===== src/rtl/spi_serdes.sv =====
// spi_serdes: mode-0 SPI master shift engine (CPOL=0, CPHA=0), MSB first.
// Full duplex. Each transfer shifts out one word on mosi_out and shifts in one word from miso_in.
// All outputs come straight from registers.
module spi_serdes #(
    parameter int W       = 32,
    parameter int CLK_DIV = 2
) (
    input  logic         clk,
    input  logic         rst,
    input  logic [W-1:0] tx_data,
    input  logic         tx_start,
    output logic         tx_ready,
    output logic         rx_ready,
    output logic         spi_clk,
    output logic         mosi_out,
    input  logic         miso_in,
    output logic [W-1:0] rx_data,
    output logic         rx_dv
);

    localparam int HP_W = (CLK_DIV > 1) ? $clog2(CLK_DIV) : 1;
    localparam int BC_W = $clog2(W);
    localparam logic [HP_W-1:0] HP_LAST  = HP_W'(CLK_DIV - 1);
    localparam logic [BC_W-1:0] BIT_LAST = BC_W'(W - 1);

    typedef enum logic {
        IDLE  = 1'b0,
        SHIFT = 1'b1
    } state_t;

    state_t          state_q, state_d;
    logic [HP_W-1:0] hp_cnt_q, hp_cnt_d;
    logic [BC_W-1:0] bit_cnt_q, bit_cnt_d;
    logic [W-1:0]    tx_shift_q, tx_shift_d;
    logic [W-1:0]    rx_shift_q, rx_shift_d;
    logic [W-1:0]    rx_data_q, rx_data_d;
    logic            ready_q, ready_d;
    logic            spi_clk_q, spi_clk_d;
    logic            mosi_q, mosi_d;
    logic            rx_dv_q, rx_dv_d;

    // Next-state and next-output logic for the IDLE/SHIFT sequencer.
    // NOTE: every variable gets a default first so no path leaves one unassigned (no latches).
    always_comb begin
        state_d    = state_q;
        hp_cnt_d   = hp_cnt_q;
        bit_cnt_d  = bit_cnt_q;
        tx_shift_d = tx_shift_q;
        rx_shift_d = rx_shift_q;
        rx_data_d  = rx_data_q;
        ready_d    = ready_q;
        spi_clk_d  = spi_clk_q;
        mosi_d     = mosi_q;
        rx_dv_d    = 1'b0;

        case (state_q)
            IDLE: begin
                if (tx_start) begin
                    state_d    = SHIFT;
                    ready_d    = 1'b0;
                    hp_cnt_d   = '0;
                    bit_cnt_d  = '0;
                    tx_shift_d = tx_data;
                    mosi_d     = tx_data[W-1];
                end
            end

            SHIFT: begin
                if (hp_cnt_q == HP_LAST) begin
                    hp_cnt_d  = '0;
                    spi_clk_d = ~spi_clk_q;
                    if (!spi_clk_q) begin
                        // Rising edge of spi_clk: capture the slave's bit.
                        rx_shift_d = {rx_shift_q[W-2:0], miso_in};
                    end else if (bit_cnt_q != BIT_LAST) begin
                        // Falling edge: move on to the next lower transmit bit.
                        bit_cnt_d  = bit_cnt_q + 1'b1;
                        tx_shift_d = tx_shift_q << 1;
                        mosi_d     = tx_shift_q[W-2];
                    end else begin
                        // Falling edge after the last bit: the word is complete.
                        state_d   = IDLE;
                        ready_d   = 1'b1;
                        mosi_d    = 1'b0;
                        rx_data_d = rx_shift_q;
                        rx_dv_d   = 1'b1;
                    end
                end else begin
                    hp_cnt_d = hp_cnt_q + 1'b1;
                end
            end

            default: state_d = IDLE;
        endcase
    end

    // State and output registers. Reset returns everything to idle and aborts any transfer.
    // NOTE: non-blocking assignments, so every register samples values from before the edge.
    always_ff @(posedge clk or negedge rst) begin
        if (!rst) begin
            state_q    <= IDLE;
            hp_cnt_q   <= '0;
            bit_cnt_q  <= '0;
            tx_shift_q <= '0;
            rx_shift_q <= '0;
            rx_data_q  <= '0;
            ready_q    <= 1'b1;
            spi_clk_q  <= 1'b0;
            mosi_q     <= 1'b0;
            rx_dv_q    <= 1'b0;
        end else begin
            state_q    <= state_d;
            hp_cnt_q   <= hp_cnt_d;
            bit_cnt_q  <= bit_cnt_d;
            tx_shift_q <= tx_shift_d;
            rx_shift_q <= rx_shift_d;
            rx_data_q  <= rx_data_d;
            ready_q    <= ready_d;
            spi_clk_q  <= spi_clk_d;
            mosi_q     <= mosi_d;
            rx_dv_q    <= rx_dv_d;
        end
    end

    assign tx_ready = ready_q;
    assign rx_ready = ready_q;
    assign spi_clk  = spi_clk_q;
    assign mosi_out = mosi_q;
    assign rx_data  = rx_data_q;
    assign rx_dv    = rx_dv_q;

endmodule


===== config.mk =====
export PLATFORM = ihp-sg13g2
export DESIGN_NAME = spi_serdes
export DESIGN_NICKNAME = d
export VERILOG_FILES = /design/src/rtl/spi_serdes.sv
export SDC_FILE = /design/constraint.sdc
export NUM_CORES = 1
export LEC_CHECK = 0
export ABC_AREA = 1
export BUFFER_PORTS_ARGS = -buffer_cell sg13g2_buf_2
export CAP_MARGIN = 20
export CORE_MARGIN = 25
export CORE_UTILIZATION = 30
export DETAILED_ROUTE_END_ITERATION = 7
export PLACE_DENSITY_LB_ADDON = 0.12
export SLEW_MARGIN = 30
export SYNTH_ARGS = -nofsm -noshare
export SYNTH_HDL_FRONTEND = slang
export SYNTH_SLANG_ARGS = --single-unit

===== constraint.sdc =====
create_clock -name clk -period 0.9 [get_ports clk]
set_input_delay 0.045 -clock clk [delete_from_list [all_inputs] [get_ports clk]]
set_output_delay 0.045 -clock clk [all_outputs]
set_load 0.02 [all_outputs]

Word level (Yosys, flattened, before mapping) --
Cells that the tools add are included.
Storage, ports and cells: input bits 36, word-level logic and storage cells 58, bits in registers 106
Cells by class: $add $sub $neg 2, equal/unequal tests 6, reductions and logical operators 6, bitwise operators 3, mux-type cells 31
Operator list (count):
- 31-bit 2-to-1 mux | 4
- 31-bit one-hot mux with 2 select lines | 1
- 5-bit 2-to-1 mux | 4
- 1-bit 2-to-1 mux | 17
- 4-bit AND reduction | 3
- 5-bit one-hot mux with 2 select lines | 1
- 1-bit one-hot mux with 2 select lines | 4
- 2-bit by 1-bit != test with 1-bit output (second input constant) | 3
- 3-bit AND reduction | 2
- 5-bit by 1-bit adder with 5-bit output (second input constant) | 1
- 5-bit != test (second input constant) | 1
- 2-bit != test (second input constant) | 2
- 1-bit NOT | 3
- 2-bit AND reduction | 1
- 1-bit adder (second input constant) | 1

Logic depth before layout (Yosys ltp) --
Gate-level depths: netlist (run 1).
depth after elaboration 5, depth in mapped cells 9, gate-level depth less buffers 7

Worst setup path after synthesis (run 1) --
OpenSTA, ideal clock, no wires.
kind reg2reg, from reg bit_cnt_q[0], to reg rx_data_q[13] (netlist: rx_data[13]), path slack -0.073 ns, required time 0.778 ns, path buffers 3, data arrival time 0.851 ns, library setup time 0.122 ns, cell stages (with the launch flop) 9, cell sequence dfrbpq_1 > nand2_2 > nor2_2 > nand3_1 > nor2b_2 > buf_8 > buf_16 > buf_16 > a21oi_2
On the way: longest elaborated chain between the ends 3
Ends and longest elaborated chain:
- from (decl) | line 33 | logic [BC_W-1:0] bit_cnt_q, bit_cnt_d;
- from (signal assigned) | line 114 | bit_cnt_q <= bit_cnt_d;
- 5-bit != test | line 75 | end else if (bit_cnt_q != BIT_LAST) begin
- 1-bit NOT (no source line)
- 4-bit AND reduction (no source line)
- to (signal assigned) | line 117 | rx_data_q <= rx_data_d;
- to (decl) | line 36 | logic [W-1:0] rx_data_q, rx_data_d;
Every way passes these cells. A chain may end at the register's enable or synchronous reset.

Final worst setup path (run 1) --
from reg bit_cnt_q[0], to reg tx_shift_q[18]
On the way: longest elaborated chain between the ends 3
Ends and longest elaborated chain:
- 5-bit != test | line 75
- 2-bit by 1-bit != test with 1-bit output (no source line)
- 4-bit AND reduction (no source line)
- to (signal assigned) | line 115 | tx_shift_q <= tx_shift_d;
- to (decl) | line 34 | logic [W-1:0] tx_shift_q, tx_shift_d;
Every way passes these cells.

==> flow_summary.toml, run 1 <==
[timing]
skew_ns = 0.0145
rsz0062_at_grt = "true"
hold_viol = 0
slew_headroom_pct = 91.0
layout_worst_path_cycle_share_pct = 118
min_period_ns = 1.06
timing.hold.ws_ns = 0.0289
fmax_mhz = 946
setup_violations = 81
drv_slew = 0
finalSetupTns_ns = -8.43
drv_fanout = 1
setup_ws_ns = -0.158
tightestPinTransition_ns = 0.225

[die]
die_h_um = 221
n_tap_cell = 0
core_um2 = 28300
io_pins = 73
die_w_um = 221
dieArea_um2 = 48900
num_rows = 44
initial_core_util_pct = 31.0

[critical_path]
path_cells = "nand2_2 -> buf_1 -> nor3_2 -> nand3_1 -> buf_4 -> nand2_2 -> buf_8 -> buf_16 -> nand2_2 -> nand2_2"
end_kind = "flip-flop"
cp_slowest_cell = "dfrbpq_2"
path_buf_inv = 4
cp_top_family = "buffers and inverters"
cp.required_ns = 1.09
arrival_ns = 1.25
crit_type = "reg -> reg"
startpoint_type = "flip-flop"
crit-reg2reg-launch = "bit_cnt_q[0]"
crit_top_cell = "nand2_2"
slowest_delay_ns = 0.19
cp_max_fo = 7
crit_start = "bit_cnt_q[0]"

[clock_tree]
tritoncts = "built"
clk_path_buf_depth = 2
htreeDepth = 4
cts_made_buffers = 17
clk_pin_slew_ns = 0.03
cts.sink_count = 106
clock_latency_ns = 0.31
root_buffer = "buf_8"

[worst_hold_path]
hold_class = "in -> async"

[job]
cap_violations = 0

[synthesis]
synth_top_area_share_pct = 59.1
yosys.cell_types.count = 22
synthCells = 461
netlist_area_um2 = 8790
ys_seq_area_share_pct = 59.1
syn_avg_cell_area_um2 = 19.1
synth_top_area_cell = "dfrbpq_1"
ys.warnings.count = 1
synth_nets = 497
ys_ff_latch = 106
synth_area_leaders = "dfrbpq_1 (59%), nand2_1 (9.0%), mux2_1 (8.9%)"

[layout]
syn2layout_area_growth_pct = 43.2
final_cell_mix = "dfrbpq_1 (100), buf_2 (83), nand2_2 (68)"
instances_no_fill = 673
final_common_cell = "dfrbpq_1"
diodes = 0
drive_gt1_share_pct = 41.3
finish.net_count = 696

[power_and_ir_drop]
swShare_pct = 14.1
p_clk_share_pct = 38.9
ir_drop_uv = 8570
p_per_area_nw_per_um2 = 858
p_leak_nw = 1090
p_int_mw = 9.27
p_seq_share_pct = 59.0
switchingPower_mw = 1.52
comb_power_share_pct = 2.1

[global_routing]
grtUsageTotal_pct = 4.65
grt_pass1_vias = 3907
globalRouteOverflowTotal = 0
grt_pass1_wl_um = 25500
antenna_found_initial = 0
grt_max_degree = 17

[placed_design]
place_inst = 603
place.gp.congestion = 0.508
dpl.hpwl_um = 12500
io_buffers = 72

[detailed_routing]
antenna_left = 0
drt_iter0_markers = 131
first_pass_iters = 4
vias_per_cell = 5.37
wl_per_cell_um = 24.9
route.vias.total = 3613
wl_um = 16800
route.detailed.drc = 0

[run_status]
outcome = "finished with violations"
violations = "max-fanout violations, negative setup slack"
## logic make-up (layout without fill, tap and decap cells)
kind of cell | after synthesis | count (layout) | synth area share [%]
DFF | 106 | 106 | 59.1
buffers and inverters | 71 | 283 | 8.57
muxes | 43 | 43 | 8.88
AOI/OAI and AO/OA | 56 | 56 | 6.91
and+or+nand+nor | 185 | 185 | 16.6
## layer usage
| layer | wire (µm) | vias to the layer above | GRT usage [%] |
|---|---|---|---|
| Metal1 | - | 2001 | - |
| Metal4 | 56 | 0 | 0 |
| Metal5 | 0 | - | 0 |
| Metal2 | 9080 | 1600 | 11.0 |
| Metal3 | 7650 | 12 | 7.89 |
## worst reg2reg max path, stage delays in order (launching register included)
cell and delay [ns]:
dfrbpq_2 0.19, nand2_2 0.07, buf_1 0.09, nor3_2 0.08
nand3_1 0.09, buf_4 0.11, nand2_2 0.06, buf_8 0.11
buf_16 0.08, nand2_2 0.04, nand2_2 0.03
## worst paths after layout
path / end / slack, ns / cells after the start
worst min-delay path: rx_data[25] / 0.03 / 1
worst max-delay path: tx_shift_q[18] / -0.16 / 10
max in group asynchronous: rx_data[14] / 0.54 / 3
worst min register to register: rx_data[31] / 0.28 / 2
worst max register to register: tx_shift_q[18] / -0.16 / 10
min in group clk: tx_shift_q[20] / 0.03 / 4
## stage by stage
stage          worst slack (ns)  cell area (µm²)  total power, mW  util [%]
2_1_floorplan           -0.0432             8930             6.44         -
3_3_place_gp             -0.119            10300             6.60      36.5
3_5_place_dp             -0.152            10300             6.61      36.5
4_1_cts                  -0.140            11700             10.9      41.1
5_1_grt                  -0.265            12600             11.1      44.4
6_report                 -0.158            12600             10.8      44.4
## layout make-up
type / instances / area (µm²)
inverters: 41 / 229
flip-flops and latches: 106 / 5200
fillers: 1673 / 15800
clock inverters: 6 / 32.7
repair buffers: 210 / 3160
multi-input cells: 284 / 3150
clock buffers: 26 / 815
## sequential cells by signal (all words and copies together) (netlist names)
name / count
rx_data: 32
rx_shift_q: 32
tx_shift_q: 31
bit_cnt_q: 5
hp_cnt_q: 1
mosi_out: 1
rx_dv: 1
rx_ready: 1
spi_clk: 1
state_q: 1
## synth_stat cells
master	n
a21oi_1	3
a21oi_2	18
a22oi_1	1
buf_1	11
buf_16	4
buf_2	6
buf_8	9
dfrbpq_1	106
inv_1	40
inv_2	1
mux2_1	43
nand2_1	109
nand2_2	3
nand3_1	40
nand4_1	1
nor2_1	25
nor2_2	2
nor2b_1	1
nor2b_2	1
nor3_1	2
nor3_2	1
o21ai_1	34
## repair_timing
item                                    CTS  global route
resized for setup                        48            76
endpoints found under the setup margin   99           100
hold buffers                              3            14
hold endpoints to repair                  3            14
setup buffers                            11            11
pin swaps                                 8             9
## power by group through the flow
stage          sequential (mW)  combinational [mW]  clock [mW]
2_1_floorplan             6.42              0.0196           0
3_3_place_gp              6.42               0.180           0
3_5_place_dp              6.43               0.181           0
4_1_cts                   6.37               0.190        4.30
5_1_grt                   6.37               0.245        4.48
6_report                  6.37               0.223        4.21
Note: power is estimated with default switching activity, not from simulation.
==> run 2, diff against run 1 <==
--- a/config.mk
+++ b/config.mk
@@ -9,10 +9,10 @@
 export BUFFER_PORTS_ARGS = -buffer_cell sg13g2_buf_2
 export CAP_MARGIN = 20
 export CORE_MARGIN = 25
-export CORE_UTILIZATION = 30
+export CORE_UTILIZATION = 51
 export DETAILED_ROUTE_END_ITERATION = 7
 export PLACE_DENSITY_LB_ADDON = 0.12
-export SLEW_MARGIN = 30
+export SLEW_MARGIN = 20
 export SYNTH_ARGS = -nofsm -noshare
 export SYNTH_HDL_FRONTEND = slang
 export SYNTH_SLANG_ARGS = --single-unit
==> run 2 against run 1 <==
Combinational power up 13%. Sequential cell count unchanged. Largest power group unchanged. Global-route usage up 1.8 points. The run still ends with max-fanout violations, negative setup slack unresolved. Register-to-register slack about the same. Routed wire length down 4.5%. Final cell count down 1.5%. Sequential power about the same. Setup slack better by 0.0068 ns. Via count up 0.66%.
==> flow_summary.toml, run 2 (synthesis gave the netlist of run 1 again) <==
[run_status]
outcome = "finished with violations"
violations = "max-fanout violations, negative setup slack"

[timing]
rsz0062_at_grt = "true"
skew_ns = 0.00611
fmax_mhz = 952
setup_ws_ns = -0.151
min_period_ns = 1.05
layout_worst_path_cycle_share_pct = 117
tightestPinTransition_ns = 0.230
drv_slew = 0
timing.hold.ws_ns = 0.0202
slew_headroom_pct = 90.8
drv_fanout = 1
hold_viol = 0
setup_violations = 85

[critical_path]
worstRegToRegCells = 8
timing.rr.end = "rx_data[13]"
cp_max_fo = 7
arrival_ns = 1.27
startpoint_type = "flip-flop"
r2r_slack_ns = -0.15
crit-reg2reg-launch = "bit_cnt_q[1]"
end_kind = "flip-flop"
cp.required_ns = 1.12
crit_type = "reg -> reg"

[detailed_routing]
wl_per_cell_um = 24.2
drt_iter0_markers = 166
route.detailed.drc = 0
vias_per_cell = 5.49
top_layer = "Metal4"
wl_metal2_um = 9020
first_pass_iters = 5
dr_wl_metal4_um = 199
route.vias.total = 3637
wl_metal3_um = 6810
wl_um = 16000
antenna_left = 0

[worst_hold_path]
min-delay-start = "tx_data[23]"
holdPathStages = 4
min_to = "tx_shift_q[23]"
hold_class = "in -> reg"

[placed_design]
io_buffers = 72
place_area_um2 = 10100
place_inst = 593
dpl.hpwl_um = 11200
place.gp.congestion = 0.499

[global_routing]
grtUsageTotal_pct = 6.48
grt_max_degree = 17
grt_pass1_vias = 3928
grt_pass1_wl_um = 25100
globalRouteOverflowTotal = 0
antenna_found_initial = 0

[layout]
final_common_cell = "dfrbpq_1"
diodes = 0
drive_gt1_share_pct = 41.0
finish.net_count = 686
final_core_util_pct = 72.8
instances_no_fill = 663
design_area_um2 = 12200
final_cell_mix = "dfrbpq_1 (101), buf_2 (82), nand2_2 (72)"
syn2layout_area_growth_pct = 39.0

[clock_tree]
root_buffer = "buf_4"
clk_pin_slew_ns = 0.04
htreeDepth = 4
clock_latency_ns = 0.34
cts_made_buffers = 17
cts.sink_count = 106
clk_path_buf_depth = 2
tritoncts = "built"

[job]
cap_violations = 0

[power_and_ir_drop]
ir_drop_uv = 9060
p_leak_nw = 411
p_total_mw = 9.23
p_seq_share_pct = 68.9
p_int_mw = 7.96
switchingPower_mw = 1.27
swShare_pct = 13.7
p_clk_share_pct = 28.4
comb_power_share_pct = 2.7
p_per_area_nw_per_um2 = 756

[die]
initial_core_util_pct = 52.4
core_um2 = 16800
io_pins = 73
num_rows = 34
die_w_um = 181
n_tap_cell = 0
dieArea_um2 = 32900
die_h_um = 181
run 2: what timing repair did:
item	in CTS	in global routing
resized for setup	82	61
pin swaps	5	11
setup endpoints to repair	101	100
hold buffers	29	1
endpoints found under the hold margin	29	1
setup buffers	5	5
gates cloned	0	0
run 2: how the worst max path moves through the flow:
stage,start,end,slack [ns],depth (start not counted)
floorplan,bit_cnt_q[0],rx_data[13],-0.04,8
global placement,state_q,tx_shift_q[21],-0.17,9
detailed placement,state_q,tx_shift_q[21],-0.16,9
CTS,bit_cnt_q[0],rx_data[10],-0.13,8
global route,bit_cnt_q[1],rx_data[13],-0.23,8
finish,bit_cnt_q[1],rx_data[13],-0.15,8
run 2: area by class of cell:
class / count / area, µm²
multi-input cells: 284 / 3160
clock inverters: 6 / 32.7
inverters: 41 / 232
fillers: 685 / 4560
flip-flops and latches: 106 / 5200
clock buffers: 26 / 457
repair buffers: 200 / 3140
run 2: stage by stage:
step / setup TNS [ns] / worst slack (ns)
6_report: -8.46 / -0.151
5_1_grt: -14.15 / -0.232
4_1_cts: -6.23 / -0.133
3_5_place_dp: -8.77 / -0.165
3_3_place_gp: -7.01 / -0.165
2_1_floorplan: -1.45 / -0.0432
run 2: critical path, cell delays in order (launching register included):
cell and delay, ns:
dfrbpq_2 0.19, nand2_2 0.08, nor2_2 0.08, nand3_1 0.11
nor2b_2 0.15, buf_8 0.14, buf_2 0.09, nor2_1 0.04
a21oi_2 0.05
run 2: power groups by stage:
stage               sequential [mW]  clock (mW)  combinational, mW
floorplan                      6.42           0             0.0196
global placement               6.43           0              0.169
detailed placement             6.43           0              0.173
CTS                            6.35        2.70              0.251
global route                   6.35        2.87              0.273
finish                         6.36        2.62              0.252
run 2: layer usage:
metal | global-route usage, % | up-vias
Metal1 | - | 1976
Metal2 | 16.3 | 1632
Metal3 | 10.2 | 29
Metal4 | 0 | 0
Metal5 | 0 | -
==> run 3, diff against run 2 <==
--- a/config.mk
+++ b/config.mk
@@ -6,8 +6,10 @@
 export NUM_CORES = 1
 export LEC_CHECK = 0
 export ABC_AREA = 1
+export ABC_CLOCK_PERIOD_IN_PS = 900
 export BUFFER_PORTS_ARGS = -buffer_cell sg13g2_buf_2
 export CAP_MARGIN = 20
+export CORE_ASPECT_RATIO = 1.25
 export CORE_MARGIN = 25
 export CORE_UTILIZATION = 51
 export DETAILED_ROUTE_END_ITERATION = 7
==> run 3 against run 2 <==
The flow still finishes with violations (max-fanout violations, negative setup slack). Sequential share of layout area rose by 0.34 points. Register-to-register slack is essentially flat. Via count is 1.4% lower.
==> flow_summary.toml, run 3 (synthesis gave the netlist of run 1 again) <==
[run_status]
outcome = "finished with violations"
violations = "max-fanout violations, negative setup slack"

[detailed_routing]
route.detailed.drc = 0
antenna_left = 0
route.vias.total = 3585
vias_per_cell = 5.55
drt_iter0_markers = 138
wl_um = 15900
first_pass_iters = 4
wl_per_cell_um = 24.6

[die]
core_um2 = 16800
io_pins = 73
n_tap_cell = 0
initial_core_util_pct = 52.5
dieArea_um2 = 32900
die_w_um = 167
die_h_um = 197
num_rows = 38

[placed_design]
place.gp.congestion = 0.506
io_buffers = 72
dpl.hpwl_um = 11700
place_inst = 597

[critical_path]
startpoint_type = "flip-flop"
arrival_ns = 1.22
end_kind = "flip-flop"
crit_start = "bit_cnt_q[1]"
cp.required_ns = 1.08
crit_type = "reg -> reg"
cp_max_fo = 8
r2r_slack_ns = -0.15
crit-reg2reg-launch = "bit_cnt_q[1]"

[clock_tree]
tritoncts = "built"
clock_latency_ns = 0.29
cts_made_buffers = 17
clk_path_buf_depth = 2
cts.sink_count = 106
root_buffer = "buf_8"
clk_pin_slew_ns = 0.03
htreeDepth = 4

[global_routing]
grt_max_degree = 17
grt_pass1_wl_um = 24700
grt_pass1_vias = 3804
grtUsageTotal_pct = 6.50
globalRouteOverflowTotal = 0
antenna_found_initial = 0

[power_and_ir_drop]
p_leak_nw = 406
p_per_area_nw_per_um2 = 883
ir_drop_uv = 13900
p_total_mw = 10.7

[layout]
drive_gt1_share_pct = 42.0
syn2layout_area_growth_pct = 37.9
final_common_cell = "dfrbpq_1"
final_cell_mix = "dfrbpq_1 (102), buf_2 (92), nand2_2 (70)"
diodes = 0
instances_no_fill = 646
finish.net_count = 669
final_core_util_pct = 72.3

[worst_hold_path]
hold_class = "in -> reg"
min-delay-start = "tx_data[11]"

[timing]
hold_viol = 0
layout_worst_path_cycle_share_pct = 116
fmax_mhz = 957
tightestPinTransition_ns = 0.236
rsz0062_at_grt = "true"
drv_fanout = 1
setup_ws_ns = -0.145
skew_ns = 0.00318
timing.hold.ws_ns = 0.0432
slew_headroom_pct = 90.6
min_period_ns = 1.05
setup_violations = 71
finalSetupTns_ns = -6.83
drv_slew = 0

[job]
cap_violations = 0
==> run 3: path summary, 6_finish.rpt <==
| check | endpoint | cells past startpoint |
|---|---|---|
| max reg2reg | rx_data[26] | 9 |
| max | rx_data[26] | 9 |
| min in group asynchronous | rx_data[13] | 2 |
| min | tx_shift_q[11] | 4 |
| max in group asynchronous | tx_shift_q[19] | 3 |
| min reg2reg | tx_shift_q[4] | 2 |
==> run 3: final cells by class <==
class	count	area (µm²)
clock buffers	26	815
clock inverters	6	32.7
fillers	721	4630
inverters	41	232
multi-input cells	284	3150
flip-flops and latches	106	5200
repair buffers	183	2690
==> run 3: power breakdown <==
group / total (mW) / internal (mW) / switching [mW]
combinational: 0.169 / 0.0792 / 0.0896
clock: 4.16 / 2.79 / 1.37
sequential: 6.37 / 6.35 / 0.0185
total: 10.7 / 9.22 / 1.48
==> run 3: through the flow <==
step	setup WS (ns)	instance area, µm²
4_1_cts	-0.130	11500
6_report	-0.145	12100
3_3_place_gp	-0.101	10100
2_1_floorplan	-0.0432	8930
5_1_grt	-0.230	12100
3_5_place_dp	-0.147	10100
==> run 3: routing by layer <==
metal	vias to the layer above	wire, µm	track usage [%]
Metal5	-	17	0
Metal4	2	256	0.0271
Metal3	45	6270	9.40
Metal2	1590	9380	17.5
Metal1	1948	-	-
==> run 3: repair_timing <==
| item | in CTS | in global routing |
|---|---|---|
| cloned | 0 | 0 |
| pin swaps | 1 | 6 |
| endpoints found under the hold margin | 3 | 0 |
| hold buffers | 3 | 0 |
| setup endpoints to repair | 73 | 98 |
| gates resized for setup | 47 | 72 |
| setup buffers | 9 | 5 |
==> run 3: worst max-delay path, cell delays in order (launching register included) <==
cell	delay, ns
dfrbpq_2	0.19
nand2_2	0.07
nor2_2	0.06
nand3_1	0.11
nor2b_2	0.11
buf_2	0.12
buf_16	0.09
buf_16	0.08
buf_8	0.06
a21oi_2	0.04
